$ cat src/rtl/sram_bist_ctrl_if.sv
// Single-port SRAM access bus between the BIST controller (master) and the
// SRAM array (slave). Read data returns one cycle after a read access.
interface sram_bist_ctrl_if #(
  parameter int ADDR_W = 4,
  parameter int DATA_W = 8
);
  logic              en;
  logic              we;
  logic [ADDR_W-1:0] addr;
  logic [DATA_W-1:0] wdata;
  logic [DATA_W-1:0] rdata;

  modport master (output en, we, addr, wdata, input rdata);
  modport slave  (input en, we, addr, wdata, output rdata);
endinterface

$ cat src/rtl/sram_bist_ctrl.sv
// March C- BIST controller. Drives the full M0..M5 address/data sequence on
// the SRAM bus, checks every read one cycle later against the expected
// background, and keeps pass/fail status plus first-failure diagnostics.
module sram_bist_ctrl #(
  parameter int ADDR_W = 4,
  parameter int DATA_W = 8
) (
  input  logic              clk,
  input  logic              rst_n,
  input  logic              start_i,
  output logic              busy_o,
  output logic              done_o,
  output logic              pass_o,
  output logic              fail_o,
  output logic [ADDR_W-1:0] err_addr_o,
  output logic [DATA_W-1:0] err_exp_o,
  output logic [DATA_W-1:0] err_act_o,
  output logic [15:0]       err_cnt_o,
  sram_bist_ctrl_if.master  sram
);

  localparam logic [3:0] S_IDLE  = 4'd0;
  localparam logic [3:0] S_M0    = 4'd1;
  localparam logic [3:0] S_M1    = 4'd2;
  localparam logic [3:0] S_M2    = 4'd3;
  localparam logic [3:0] S_M3    = 4'd4;
  localparam logic [3:0] S_M4    = 4'd5;
  localparam logic [3:0] S_M5    = 4'd6;
  localparam logic [3:0] S_DRAIN = 4'd7;
  localparam logic [3:0] S_DONE  = 4'd8;

  localparam logic [ADDR_W-1:0] ADDR_FIRST = '0;
  localparam logic [ADDR_W-1:0] ADDR_LAST  = '1;
  localparam logic [DATA_W-1:0] D0         = '0;
  localparam logic [DATA_W-1:0] D1         = '1;

  logic [3:0]        state_q, state_d;
  logic [ADDR_W-1:0] addr_q, addr_d;
  logic              phase_q, phase_d;
  logic              start_acc;

  logic              op_en, op_we;
  logic [DATA_W-1:0] op_wdata;
  logic [DATA_W-1:0] rd_exp;
  logic              rd_issue;

  logic              chk_vld_q;
  logic [ADDR_W-1:0] chk_addr_q;
  logic [DATA_W-1:0] chk_exp_q;
  logic              mismatch;

  logic              fail_q;
  logic [ADDR_W-1:0] err_addr_q;
  logic [DATA_W-1:0] err_exp_q;
  logic [DATA_W-1:0] err_act_q;
  logic [15:0]       err_cnt_q;

  // Decode the SRAM access and expected read background for this cycle.
  always_comb begin
    // NOTE: every output of this block gets a default first so no path can
    // leave a value held, which would otherwise infer a latch.
    op_en    = 1'b0;
    op_we    = 1'b0;
    op_wdata = '0;
    rd_exp   = '0;
    unique case (state_q)
      S_M0: begin
        op_en    = 1'b1;
        op_we    = 1'b1;
        op_wdata = D0;
      end
      S_M1, S_M3: begin
        op_en = 1'b1;
        if (phase_q) begin
          op_we    = 1'b1;
          op_wdata = D1;
        end else begin
          rd_exp = D0;
        end
      end
      S_M2, S_M4: begin
        op_en = 1'b1;
        if (phase_q) begin
          op_we    = 1'b1;
          op_wdata = D0;
        end else begin
          rd_exp = D1;
        end
      end
      S_M5: begin
        op_en  = 1'b1;
        rd_exp = D0;
      end
      default: ;
    endcase
  end

  assign rd_issue   = op_en & ~op_we;
  assign sram.en    = op_en;
  assign sram.we    = op_we;
  assign sram.addr  = op_en ? addr_q : '0;
  assign sram.wdata = op_wdata;

  // Sequence the March elements: address walk, read/write phase, element hops.
  always_comb begin
    state_d   = state_q;
    addr_d    = addr_q;
    phase_d   = phase_q;
    start_acc = 1'b0;
    unique case (state_q)
      S_IDLE, S_DONE: begin
        if (start_i) begin
          start_acc = 1'b1;
          state_d   = S_M0;
          addr_d    = ADDR_FIRST;
          phase_d   = 1'b0;
        end
      end
      S_M0: begin
        if (addr_q == ADDR_LAST) begin
          state_d = S_M1;
          addr_d  = ADDR_FIRST;
        end else begin
          addr_d = addr_q + 1'b1;
        end
      end
      S_M1, S_M2: begin
        phase_d = ~phase_q;
        if (phase_q) begin
          if (addr_q == ADDR_LAST) begin
            // M1 hands over to the ascending M2; M2 to the descending M3.
            state_d = (state_q == S_M1) ? S_M2 : S_M3;
            addr_d  = (state_q == S_M1) ? ADDR_FIRST : ADDR_LAST;
          end else begin
            addr_d = addr_q + 1'b1;
          end
        end
      end
      S_M3, S_M4: begin
        phase_d = ~phase_q;
        if (phase_q) begin
          if (addr_q == ADDR_FIRST) begin
            state_d = (state_q == S_M3) ? S_M4 : S_M5;
            addr_d  = ADDR_LAST;
          end else begin
            addr_d = addr_q - 1'b1;
          end
        end
      end
      S_M5: begin
        if (addr_q == ADDR_FIRST) begin
          state_d = S_DRAIN;
        end else begin
          addr_d = addr_q - 1'b1;
        end
      end
      S_DRAIN: state_d = S_DONE;
      default: state_d = S_IDLE;
    endcase
  end

  // Controller state registers.
  always_ff @(posedge clk or negedge rst_n) begin
    if (!rst_n) begin
      state_q <= S_IDLE;
      addr_q  <= '0;
      phase_q <= 1'b0;
    end else begin
      // NOTE: non-blocking assignments so every register samples the values
      // from before this edge, independent of statement order.
      state_q <= state_d;
      addr_q  <= addr_d;
      phase_q <= phase_d;
    end
  end

  assign mismatch = chk_vld_q && (sram.rdata != chk_exp_q);

  // Read-check pipeline and sticky first-failure diagnostics.
  always_ff @(posedge clk or negedge rst_n) begin
    if (!rst_n) begin
      chk_vld_q  <= 1'b0;
      chk_addr_q <= '0;
      chk_exp_q  <= '0;
      fail_q     <= 1'b0;
      err_addr_q <= '0;
      err_exp_q  <= '0;
      err_act_q  <= '0;
      err_cnt_q  <= '0;
    end else if (start_acc) begin
      chk_vld_q  <= 1'b0;
      fail_q     <= 1'b0;
      err_addr_q <= '0;
      err_exp_q  <= '0;
      err_act_q  <= '0;
      err_cnt_q  <= '0;
    end else begin
      chk_vld_q <= rd_issue;
      if (rd_issue) begin
        chk_addr_q <= addr_q;
        chk_exp_q  <= rd_exp;
      end
      if (mismatch) begin
        fail_q <= 1'b1;
        if (err_cnt_q != 16'hFFFF) err_cnt_q <= err_cnt_q + 16'd1;
        // Only the first mismatch of a run is captured.
        if (!fail_q) begin
          err_addr_q <= chk_addr_q;
          err_exp_q  <= chk_exp_q;
          err_act_q  <= sram.rdata;
        end
      end
    end
  end

  assign busy_o     = (state_q != S_IDLE) && (state_q != S_DONE);
  assign done_o     = (state_q == S_DONE);
  assign pass_o     = done_o & ~fail_q;
  assign fail_o     = fail_q;
  assign err_addr_o = err_addr_q;
  assign err_exp_o  = err_exp_q;
  assign err_act_o  = err_act_q;
  assign err_cnt_o  = err_cnt_q;

endmodule

$ cat src/flat_wrapper.sv
// flat-port wrapper written by rule: the top's interface ports become plain ports
module sram_bist_ctrl_flat 
#(
  parameter int ADDR_W = 4,
  parameter int DATA_W = 8
)
  (clk, rst_n, start_i, busy_o, done_o, pass_o, fail_o, err_addr_o, err_exp_o, err_act_o, err_cnt_o, sram_en, sram_we, sram_addr, sram_wdata, sram_rdata);
  sram_bist_ctrl_if #(.ADDR_W(ADDR_W), .DATA_W(DATA_W)) sram_i ();
  input  logic clk;
  input  logic rst_n;
  input  logic start_i;
  output logic busy_o;
  output logic done_o;
  output logic pass_o;
  output logic fail_o;
  output logic [ADDR_W-1:0] err_addr_o;
  output logic [DATA_W-1:0] err_exp_o;
  output logic [DATA_W-1:0] err_act_o;
  output logic [15:0] err_cnt_o;
  output wire logic [$bits(sram_i.en)-1:0] sram_en;
  output wire logic [$bits(sram_i.we)-1:0] sram_we;
  output wire logic [$bits(sram_i.addr)-1:0] sram_addr;
  output wire logic [$bits(sram_i.wdata)-1:0] sram_wdata;
  input wire logic [$bits(sram_i.rdata)-1:0] sram_rdata;
  assign sram_en = sram_i.en;
  assign sram_we = sram_i.we;
  assign sram_addr = sram_i.addr;
  assign sram_wdata = sram_i.wdata;
  assign sram_i.rdata = sram_rdata;
  sram_bist_ctrl #(.ADDR_W(ADDR_W), .DATA_W(DATA_W)) u_core (.clk(clk), .rst_n(rst_n), .start_i(start_i), .busy_o(busy_o), .done_o(done_o), .pass_o(pass_o), .fail_o(fail_o), .err_addr_o(err_addr_o), .err_exp_o(err_exp_o), .err_act_o(err_act_o), .err_cnt_o(err_cnt_o), .sram(sram_i));
endmodule
$ cat config.mk
export PLATFORM = asap7
export DESIGN_NAME = sram_bist_ctrl_flat
export DESIGN_NICKNAME = d
export VERILOG_FILES = /design/src/rtl/sram_bist_ctrl_if.sv /design/src/rtl/sram_bist_ctrl.sv /design/src/flat_wrapper.sv
export SDC_FILE = /design/constraint.sdc
export NUM_CORES = 1
export LEC_CHECK = 0
export BUFFER_PORTS_ARGS = -buffer_cell BUFx2_ASAP7_75t_R
export CELL_PAD_IN_SITES_DETAIL_PLACEMENT = 0
export CELL_PAD_IN_SITES_GLOBAL_PLACEMENT = 1
export CORE_MARGIN = 1
export CORE_UTILIZATION = 48
export CORNER = TC
export CTS_BUF_LIST = BUFx2_ASAP7_75t_R BUFx4_ASAP7_75t_R BUFx8_ASAP7_75t_R
export CTS_CLUSTER_DIAMETER = 20
export DETAILED_ROUTE_END_ITERATION = 10
export GPL_TIMING_DRIVEN = 0
export PLACE_DENSITY_LB_ADDON = 0.1
export SYNTH_ARGS = -nofsm -noshare
export SYNTH_HDL_FRONTEND = slang
export SYNTH_SLANG_ARGS = --single-unit
$ cat constraint.sdc
# times in ps, capacitances in fF
create_clock -name clk -period 670 [get_ports clk]
set_input_delay 33.5 -clock clk [delete_from_list [all_inputs] [get_ports clk]]
set_output_delay 33.5 -clock clk [all_outputs]
set_load 0.5 [all_outputs]
Word level (Yosys, flattened, before mapping) --
Cells that the tools add are included.
Operators by class: $add $sub $neg 3, equality and inequality tests 21, multiplexer cells 46, bitwise operators 6, reductions and logical operators 22
Operator list (number):
- 8-bit 2-to-1 mux | 10
- 4-bit 2-to-1 mux | 19
- 16-bit 2-to-1 mux | 3
- 4-bit one-hot mux with 6 select lines | 1
- 4-bit one-hot mux with 5 select lines | 1
- 16-bit by 1-bit adder with 16-bit output, second input constant | 1
- 4-bit by 3-bit equality test with 1-bit output, second input constant | 4
- 16-bit != test, second input constant | 1
- 2-bit by 1-bit != test with 1-bit output, second input constant | 7
- 2-bit OR reduction | 5
- 4-bit by 2-bit equality test with 1-bit output, second input constant | 2
- 4-bit equality test, second input constant | 2
- 4-bit logical NOT | 2
- 1-bit 2-to-1 mux | 8
- 8-bit != test | 1
- 2-bit AND reduction | 4
- 7-bit AND reduction | 1
- 2-bit nonzero test | 3
- 6-bit OR reduction | 1
- 5-bit AND reduction | 1
- 5-bit nonzero test | 1
- 4-bit by 1-bit adder with 4-bit output, second input constant | 1
- 4-bit by 1-bit equality test with 1-bit output, second input constant | 1
- 2-bit != test, second input constant | 2
- other kinds (10) | 16
Word-level totals: bits in registers 59, input bits 11, output and inout bits 54, logic and storage cells 109

Depth between registers and ports, before layout --
Gate-level depths: netlist (run 1).
depth after elaboration 6, depth in mapped cells 7, gate-level depth less buffers 6

Least setup slack after synthesis (run 1) --
No wires, ideal clock.
path kind reg2reg, start point register u_core.err_cnt_q[3], in the netlist u_core.err_cnt_o[3], end point register u_core.err_cnt_q[13], in the netlist u_core.err_cnt_o[13], library setup time 19.6 ps, data arrival time 285.6 ps, required time 650.4 ps, path slack 364.8 ps, stages on the path, launching flop included 7, clock period less this slack 305.2 ps, cells stage by stage DFFASRHQNx1 -> OR5x1 -> BUFx6f -> OR4x2 -> NOR2x1 -> AO21x2 -> OA211x2
On the way: cells in the longest elaborated chain, start to end 4, elaborated cells between the ends (all ways) 7, classes of those cells 1 x add/sub; 1 x eq/ne; 3 x mux; 2 x reduce/logical
Ends and longest elaborated chain:
- from (decl) | line sram_bist_ctrl.sv:56 | logic [15:0] err_cnt_q;
- from (signal assigned) | line sram_bist_ctrl.sv:205 | if (err_cnt_q != 16'hFFFF) err_cnt_q <= err_cnt_q + 16'd1;
- 16-bit by 1-bit adder with 16-bit output | line sram_bist_ctrl.sv:205
- 16-bit 2-to-1 mux | line sram_bist_ctrl.sv:205
- 16-bit 2-to-1 mux | line sram_bist_ctrl.sv:203 | if (mismatch) begin
- 16-bit 2-to-1 mux | line sram_bist_ctrl.sv:190 | end else if (start_acc) begin
Parallel ways exist; a longest one is shown, timed or not. The select of a mux whose other input is x is not followed. A chain may end at the register's enable or synchronous reset.

Worst setup path in the final report (run 1) --
start point register u_core.state_q[1], end point output sram_wdata[3]
On the way: cells in the longest elaborated chain, start to end 3, elaborated cells between the ends (all ways) 4, classes of those cells 2 x eq/ne; 1 x mux; 1 x reduce/logical
Ends and longest elaborated chain:
- from (decl) | line sram_bist_ctrl.sv:37 | logic [3:0] state_q, state_d;
- from (signal assigned) | line sram_bist_ctrl.sv:171 | state_q <= state_d;
- 4-bit by 3-bit equality test with 1-bit output or 4-bit by 2-bit equality test with 1-bit output (tied branches) | line sram_bist_ctrl.sv:66 | unique case (state_q)
- 2-bit OR reduction *
- 8-bit 2-to-1 mux *
- to (decl) | line flat_wrapper.sv:23 | output wire logic [$bits(sram_i.wdata)-1:0] sram_wdata;
Every way passes the cells marked *; elsewhere a longest branch is shown, timed or not.

==> results.yml, run 1 <==
status:
  status: "complete, no violations"
global_route:
  gr-total-overflow: 0
  grt_max_degree: 46
  grt_pass1_wl_mm: 1.452
  grt_use_total: 0.08701
  grt_pass1_vias: 3225
route:
  post-route-drc-count: 0
  wirelength_um: 888
  wl_per_cell_um: 1.748
  drtIter0Drc: 69
  vias_per_cell: 6.585
  drtAntennaViolNets: 0
  vias: 3345
  drtPass1Iterations: 4
sta:
  fmax_mhz: 2891
  grt_setup_unrepaired: "no"
  skew_ps: 6.217
  fin_crit_ps: 345.9
  slew_viol_final: 0
  relSlewSlack: 0.3809
  finalSetupViolCount: 0
  finalSetupTns_ps: 0
  fin_crit_sh: 0.5162
  worst_pin_slew_ps: 198.1
  hold_viol_final: 0
setup_path:
  crit_path_end_kind: "output port"
  cp.arrival_ps: 312
  crit_fanout: 10
  r2r_end: "u_core.err_cnt_o[13]$_DFFE_PN0P_"
  timing.rr.start: "u_core.err_cnt_o[0]$_DFFE_PN0P_"
  worst_ep_required_time_ps: 637
  start_kind: "register"
  crit_type: "register to output port"
  r2r_cells: 6
  rrSetupSlack_ps: 335
synth:
  ys.flop_type: "DFFASRHQNx1"
  yosysUniqueCellTypes: 37
  synth_top_area_cell: "DFFASRHQNx1"
  avgSynthCellArea_sq_um: 0.1304
  synth_comb_area_leader: "simple AND/OR/NAND/NOR gates"
  yosysWarnings: 1
  synth_compound_area_frac: 0.2060
  synth_seq_area_share: 0.4037
  synth_most_common_cell: "INVx1"
  async_reset_ff_frac: 1.000
  synthAdderAreaFrac: 0
  ys_ff_latch: 45
  synth_commonest_cells: "51 x INVx1, 45 x DFFASRHQNx1, 31 x BUFx2"
  synthSimpleGateAreaFrac: 0.2629
  yosys-top-cells-area: "DFFASRHQNx1 40%, AO21x1 5.4%, BUFx2 5.3%"
  synth_xor_area_frac: 0.01139
  synth_top_area_frac: 0.4037
  synth.cell_area_sq_um: 42.25
  syn_inst: 324
clock_tree:
  path_clk_slew_ps: 43
  cts_setup_buffers: 0
  cts.sinks: 45
  cts_root_buffer: "BUFx2"
  ctsHoldBuffers: 0
  cts_htree_levels: 2
  cts_tree: "done"
  clk_latency_ps: 57
  cts_inserted_buffers: 5
  cts_buffer_depth: 2
  ctsResizeCount: 0
floorplan:
  die_height_um: 11.38
  die_w_um: 11.38
  fp-row-count: 34
  core_area_sq_um: 85.76
  pin_count: 65
  start_util: 0.4927
  dieArea_sq_um: 129.6
layout:
  diodes: 0
  fin_nets: 450
  fin_util: 0.6008
  layout.cells.non_filler: 508
  drive_gt1_frac: 0.3568
  area_growth_pct: 21.95
worst_hold_path:
  min_to: "u_core.err_act_o[2]$_DFFE_PN0P_"
  whs_path_depth: 3
  holdCritStartpoint: "sram_rdata[2]"
  min_path_type: "input pin to register"
power_and_ir_drop:
  finalPower_uw: 137.0
  vdd_drop_max_mv: 0.8624
  p_leak_nw: 48.38
  cellPowerDensity_nw_per_um2: 2660
flow_run:
  maxCapViolations: 0
place:
  io_buffers: 64
  dpl.cell_count: 500
  place_congestion: 0.5276
  dp_hpwl_um: 684.1
-- final cells by class --
type / count / area [sq um]
fillers: 542 / 34.23
multi-input cells: 193 / 20.30
flip-flops and latches: 45 / 17.06
repair buffers: 64 / 4.666
plain buffers: 33 / 2.552
inverters: 52 / 2.304
well taps: 68 / 1.983
tie cells: 45 / 1.968
clock buffers: 6 / 0.5395
clock inverters: 2 / 0.1604
-- stage by stage --
step / worst slack, ps / cell area, sq um / hold slack (ps)
global placement: 344.4 / 50.83 / 61.94
finish: 324.1 / 51.53 / 3.888
global route: 313.8 / 51.53 / 1.739
floorplan: 364.8 / 44.18 / 12.34
detailed placement: 341.3 / 50.83 / 62.46
CTS: 323.0 / 51.53 / 3.185
-- cell usage in the layout (no fill, tap or decap), types with 2 or more instances in the layout --
master,instances
OR2x2,2
OR3x1,17
AOI211x1,6
BUFx6f,2
BUFx2,100
DFFASRHQNx1,45
NOR3x1,4
XOR2x2,2
TIEHIx1,45
NAND2x1,12
AO32x1,3
OA22x2,2
AND2x2,10
OAI22x1,2
AND4x1,20
INVx1,51
OA21x2,9
AOI21x1,6
AND4x2,2
AND5x1,4
AND3x1,8
OAI21x1,3
AO21x1,26
OR5x1,2
OR4x1,4
NOR2x1,24
OA211x2,16
-- per-layer routing --
layer	GRT usage	vias to the layer above	wire, um
M7	0	-	0
M6	0	0	0
M5	0.03245	0	57
M4	0.01789	56	56
M3	0.1989	172	479
M2	0.1711	1834	294
M1	-	1283	-
-- kinds of logic after synthesis --
| group | count (synthesis) |
|---|---|
| DFF | 45 |
| buffers and inverters | 85 |
| xor gates and xnor gates | 3 |
| and+or+nand+nor | 113 |
| other | 1 |
| AOI/OAI and AO/OA | 77 |
-- worst max-delay path, stage by stage (launching register included) --
cell and delay, ps:
DFFASRHQNx1 72, BUFx2 40, XOR2x2 46, AND4x1 51
BUFx2 28, BUFx2 17
-- power by group --
part | switching [mW] | leakage [nW] | total (mW) | internal (mW)
combinational | 0.0130 | 39.7 | 0.0268 | 0.0138
sequential | 0.00559 | 7.92 | 0.0695 | 0.0639
clock | 0.0268 | 0.759 | 0.0408 | 0.0140
-- sequential cells by signal, indices dropped and copies added, names as in the netlist --
name               flops
u_core.err_cnt_o      16
u_core.err_act_o       8
u_core.addr_q          4
u_core.chk_addr_q      4
u_core.err_addr_o      4
u_core.state_q         4
u_core.chk_exp_q       1
u_core.chk_vld_q       1
u_core.err_exp_o       1
u_core.fail_o          1
u_core.phase_q         1
-- how the worst max path moves through the flow --
| stage | startpoint | to | slack [ps] | depth (start not counted) |
|---|---|---|---|---|
| finish | u_core.state_q[1]$_DFFE_PN0P_ | sram_wdata[3] | 324 | 5 |
| global route | u_core.state_q[1]$_DFFE_PN0P_ | sram_wdata[4] | 314 | 5 |
| CTS | u_core.state_q[1]$_DFFE_PN0P_ | sram_wdata[3] | 323 | 5 |
| detailed placement | u_core.state_q[1]$_DFFE_PN0P_ | u_core.addr_q[3]$_DFFE_PN0P_ | 341 | 6 |
| global placement | u_core.err_cnt_o[3]$_DFFE_PN0P_ | u_core.err_cnt_o[13]$_DFFE_PN0P_ | 344 | 6 |
| floorplan | u_core.err_cnt_o[3]$_DFFE_PN0P_ | u_core.err_cnt_o[13]$_DFFE_PN0P_ | 365 | 6 |
Note: power is estimated with default switching activity, not from simulation.
==> run 2: changes to the inputs <==
Settings changed: ABC_AREA set to 1, CORE_UTILIZATION 48 to 42.
Clock period 670 ps to 280 ps, I/O delays scaled along.
==> results.yml, run 2 <==
synth:
  synth_top_area_cell: "DFFASRHQNx1"
  async_reset_ff_frac: 1.000
  synth_most_common_cell: "OAI21x1"
  avgSynthCellArea_sq_um: 0.1283
  yosysWarnings: 1
  ys.flop_type: "DFFASRHQNx1"
  syn_inst: 412
  synth.cell_area_sq_um: 52.85
  synth_top_area_frac: 0.3228
  synth_commonest_cells: "57 x OAI21x1, 53 x INVx1, 49 x NAND2x1, 49 x NOR2x1, 45 x DFFASRHQNx1"
  yosysUniqueCellTypes: 25
  ys_ff_latch: 45
  yosys-top-cells-area: "DFFASRHQNx1 32%, OAI21x1 13%, NAND2x1 8.1%"
  synth_seq_area_share: 0.3228
clock_tree:
  cts.sinks: 45
  path_clk_slew_ps: 27
  cts_tree: "done"
  clk_latency_ps: 59
  cts_buffer_depth: 2
  cts_htree_levels: 2
  cts_inserted_buffers: 5
  cts_root_buffer: "BUFx4"
setup_path:
  cp.arrival_ps: 282
  r2r_cells: 10
  worst_ep_required_time_ps: 266
  timing.rr.start: "u_core.state_q[2]$_DFFE_PN0P_"
  start_kind: "register"
  rrSetupSlack_ps: -16
  r2r_end: "u_core.err_cnt_o[10]$_DFFE_PN0P_"
  crit_type: "register to output port"
  crit_path_end_kind: "output port"
  crit_fanout: 8
worst_hold_path:
  whs_path_depth: 4
  min_path_type: "input pin to register"
  holdCritStartpoint: "sram_rdata[4]"
  min_to: "u_core.err_act_o[4]$_DFFE_PN0P_"
sta:
  finalSetupViolCount: 40
  holdWs_ps: 2.139
  fin_crit_sh: 1.058
  finalSetupTns_ps: -413.4
  fmax_mhz: 3374
  worst_pin_slew_ps: 206.6
  skew_ps: 4.297
  fin_crit_ps: 296.4
  hold_viol_final: 0
  worst_slack_ps: -16.36
  slew_viol_final: 0
  grt_setup_unrepaired: "yes"
  relSlewSlack: 0.3543
power_and_ir_drop:
  pwr-share-comb: 0.735
  power_report.internal_total_uw: 864.5
  p_seq_frac: 0.196
  p_leak_nw: 58.65
  cellPowerDensity_nw_per_um2: 22870
  power_switching_uw: 749.4
  vdd_drop_max_mv: 11.26
  p_clk_frac: 0.069
  swShare: 0.4643
layout:
  design_area_sq_um: 70.55
  final_cell_mix: "65 x BUFx2, 57 x OAI21x1, 51 x BUFx3"
  final_common_cell: "BUFx2"
  area_growth_pct: 33.49
  largest_reg_flops: 16
  drive_gt1_frac: 0.4107
  diodes: 0
  fin_nets: 588
floorplan:
  start_util: 0.4271
  dieArea_sq_um: 174.7
  die_height_um: 13.22
  pin_count: 65
  die_w_um: 13.22
  fp-row-count: 41
  core_area_sq_um: 123.7
place:
  io_buffers: 64
  dp_hpwl_um: 811.1
  dpl_worst_slack_ps: -48.04
  place_congestion: 0.5333
  placed_cell_area_sq_um: 61.92
status:
  violations: "setup timing"
  status: "complete, but fails checks"
global_route:
  grt_pass1_wl_mm: 1.810
  grt_pass1_vias: 3834
  grt_max_degree: 46
  grt_use_total: 0.07989
  gr-total-overflow: 0
route:
  drtPass1Iterations: 3
  drtIter0Drc: 37
  vias: 3864
  wl_per_cell_um: 1.689
  vias_per_cell: 5.863
  post-route-drc-count: 0
  wirelength_mm: 1.113
  drtAntennaViolNets: 0
flow_run:
  maxCapViolations: 0
## run 2: area by class of cell
type / instances / area (sq um)
sequential: 45 / 17.06
fill: 706 / 53.19
multi-input combinational: 280 / 32.35
tap: 82 / 2.391
inverter: 57 / 2.639
timing repair buffer: 116 / 10.28
buffer: 27 / 3.106
clock buffer: 7 / 0.7582
tie: 45 / 1.968
## run 2: cells by family (layout without fill, tap and decap cells)
group,count (synthesis),after routing,synth area share
and+or+nand+nor,197,197,0.3956
buffers and inverters,86,207,0.09876
AOI/OAI and AO/OA,82,82,0.1790
DFF,45,45,0.3228
other,1,45,0.0008276
xor gates and xnor gates,1,1,0.003034
## run 2: worst max-delay path by stage
stage,startpoint,endpoint,slack (ps)
2_1_floorplan,u_core.state_q[1]$_DFFE_PN0P_,u_core.err_cnt_o[8]$_DFFE_PN0P_,-12
3_3_place_gp,u_core.state_q[1]$_DFFE_PN0P_,u_core.err_cnt_o[6]$_DFFE_PN0P_,-47
3_5_place_dp,u_core.state_q[1]$_DFFE_PN0P_,u_core.err_cnt_o[6]$_DFFE_PN0P_,-48
4_1_cts,u_core.state_q[3]$_DFFE_PN0P_,sram_wdata[2],-19
5_1_grt,u_core.state_q[2]$_DFFE_PN0P_,sram_wdata[2],-28
6_report,u_core.state_q[2]$_DFFE_PN0P_,sram_wdata[2],-16
## run 2: what timing repair did
| action | in CTS | in global routing |
|---|---|---|
| setup buffers | 33 | 9 |
| gates cloned | 4 | 0 |
| pin swaps | 27 | 9 |
| hold endpoints to repair | 32 | 2 |
| gates resized for setup | 63 | 13 |
| endpoints found under the setup margin | 55 | 51 |
| hold buffers | 4 | 2 |
## run 2: metal layers
metal | share of wire | wire, um | up-vias | track usage
M1 | - | - | 1556 | -
M2 | 0.41 | 457 | 2144 | 0.1777
M3 | 0.52 | 576 | 116 | 0.1689
M4 | 0.043 | 48 | 48 | 0.02237
M5 | 0.027 | 30 | 0 | 0.02015
M6 | 0 | 0 | 0 | 0
M7 | 0 | 0 | - | 0
## run 2: power groups by stage
stage / logic [mW] / registers, mW / clock network [mW]
after global routing: 1.24 / 0.321 / 0.120
after detailed placement: 0.921 / 0.330 / 0
after CTS: 1.13 / 0.316 / 0.114
after floorplan: 0.748 / 0.324 / 0
after global placement: 0.913 / 0.330 / 0
final: 1.19 / 0.316 / 0.111
## run 2: through the flow
step                      std cells  total power, mW    util
after floorplan                 456            1.072       -
after global placement          602            1.243  0.5004
after detailed placement        602            1.251  0.5004
after CTS                       649            1.563  0.5579
after global routing            659            1.684  0.5702
final                           659            1.614  0.5702
## run 2: critical path, stage by stage, from the launching register on
cell and delay [ps]:
DFFASRHQNx1 77, BUFx3 30, NOR2x2 15, NAND2x2 12, NAND2x2 15, AND3x4 36, BUFx3 21, BUFx3 15
==> run 3: changes to the inputs <==
Settings changed: PLACE_DENSITY set to 0.9, PLACE_DENSITY_LB_ADDON 0.1 to not set, REMOVE_ABC_BUFFERS set to 1.
==> results.yml, run 3 (same netlist as run 2, synthesis figures left out) <==
power_and_ir_drop:
  cellPowerDensity_nw_per_um2: 22480
  p_leak_nw: 54.91
  finalPower_mw: 1.552
  vdd_drop_max_mv: 10.78
layout:
  design_area_sq_um: 69.04
  final_cell_mix: "57 x OAI21x1, 57 x BUFx2, 46 x INVx1, 46 x NOR2x1"
  fin_nets: 565
  area_growth_pct: 30.62
  diodes: 0
  layout.cells.non_filler: 635
  fill_cells: 645
  largest_reg_flops: 16
  fin_util: 0.5579
  drive_gt1_frac: 0.3996
route:
  drtAntennaViolNets: 0
  wl_per_cell_um: 1.646
  drtIter0Drc: 86
  vias: 3846
  vias_per_cell: 6.057
  wirelength_mm: 1.045
  drtPass1Iterations: 3
  post-route-drc-count: 0
global_route:
  grt_use_total: 0.07265
  grt_pass1_vias: 3578
  grt_pass1_wl_mm: 1.676
  gr-total-overflow: 0
  grt_max_degree: 46
worst_hold_path:
  min_path_type: "input pin to register"
clock_tree:
  cts_buffer_depth: 2
  path_clk_slew_ps: 24
  cts.sinks: 45
  cts_root_buffer: "BUFx4"
  cts_htree_levels: 2
  clk_latency_ps: 58
  cts_inserted_buffers: 5
  cts_tree: "done"
sta:
  worst_pin_slew_ps: 206.3
  slew_viol_final: 0
  finalSetupTns_ps: -67.30
  grt_setup_unrepaired: "yes"
  fin_crit_ps: 286.5
  fmax_mhz: 3490
  relSlewSlack: 0.3553
  skew_ps: 4.709
  worst_slack_ps: -6.520
  fin_crit_sh: 1.023
  finalSetupViolCount: 22
  hold_viol_final: 0
  holdWs_ps: 4.692
setup_path:
  slowest_delay_ps: 74
  rrSetupSlack_ps: -7
  cp_top_family: "simple AND/OR/NAND/NOR gates"
  crit_buf_inv: 4
  crit_type: "register to register"
  crit_path_end_kind: "register"
  cp.arrival_ps: 339
  path_common_cell: "NAND2x2"
  crit_fanout: 8
  path_cells: "NAND2x2, NOR2x2, NAND2x2, BUFx3, OAI21x1, BUFx6f, BUFx12f, BUFx12f, NAND3x2, NAND2x2"
  start_kind: "register"
  worst_ep_required_time_ps: 333
  slowest_stage: "DFFASRHQNx1"
place:
  placed_cell_area_sq_um: 59.95
  dpl_worst_slack_ps: -191.7
  place_congestion: 0.5229
  dp_hpwl_um: 731.2
  io_buffers: 64
  dpl.cell_count: 578
floorplan:
  fp-row-count: 41
  die_height_um: 13.22
  pin_count: 65
  die_w_um: 13.22
  core_area_sq_um: 123.7
  dieArea_sq_um: 174.7
  start_util: 0.4271
flow_run:
  maxCapViolations: 0
status:
  status: "complete, but fails checks"
  violations: "setup timing"
## run 3: report_power, final
group | switching [mW] | internal (mW)
sequential | 0.0525 | 0.266
combinational | 0.637 | 0.504
clock | 0.0591 | 0.0336
## run 3: final timing paths
check | start | end | depth (start not counted)
worst max register to register | u_core.state_q[0]$_DFFE_PN0P_ | u_core.err_cnt_o[0]$_DFFE_PN0P_ | 10
worst max-delay path | u_core.state_q[0]$_DFFE_PN0P_ | u_core.err_cnt_o[0]$_DFFE_PN0P_ | 10
max in group asynchronous | rst_n | u_core.chk_addr_q[0]$_DFFE_PN0P_ | 2
worst min register to register | u_core.chk_addr_q[2]$_DFFE_PN0P_ | u_core.chk_addr_q[2]$_DFFE_PN0P_ | 1
min in group asynchronous | rst_n | u_core.err_cnt_o[3]$_DFFE_PN0P_ | 2
worst min-delay path | sram_rdata[4] | u_core.err_act_o[4]$_DFFE_PN0P_ | 4
## run 3: final cells by class
type                    count  area [sq um]  share of cell area
clock buffers               5        0.5103            0.007392
repair inverters            1        0.1021            0.001478
tie cells                  45         1.968             0.02851
flip-flops and latches     45         17.06              0.2471
multi-input cells         281         33.08              0.4792
well taps                  82         2.391             0.03464
repair buffers            118         11.04              0.1599
clock inverters             1       0.05832           0.0008448
inverters                  57         2.829             0.04097
## run 3: tightest hold or removal path, stage by stage
cell and delay, ps:
BUFx2 18, AND2x2 23, NAND3x2 17, NAND2x2 8
## run 3: metal layers
layer / GRT usage / wire length [um]
M2: 0.1621 / 392
M3: 0.1530 / 540
M4: 0.01695 / 77
M5: 0.02249 / 35
M6: 0 / 0
M7: 0 / 0
## run 3: timing repair
item / in CTS / in global routing
setup buffers: 26 / 18
pin swaps: 40 / 20
hold endpoints to repair: 30 / 2
cloned: 2 / 0
resized for setup: 52 / 29
setup endpoints to repair: 59 / 45
hold buffers: 3 / 2
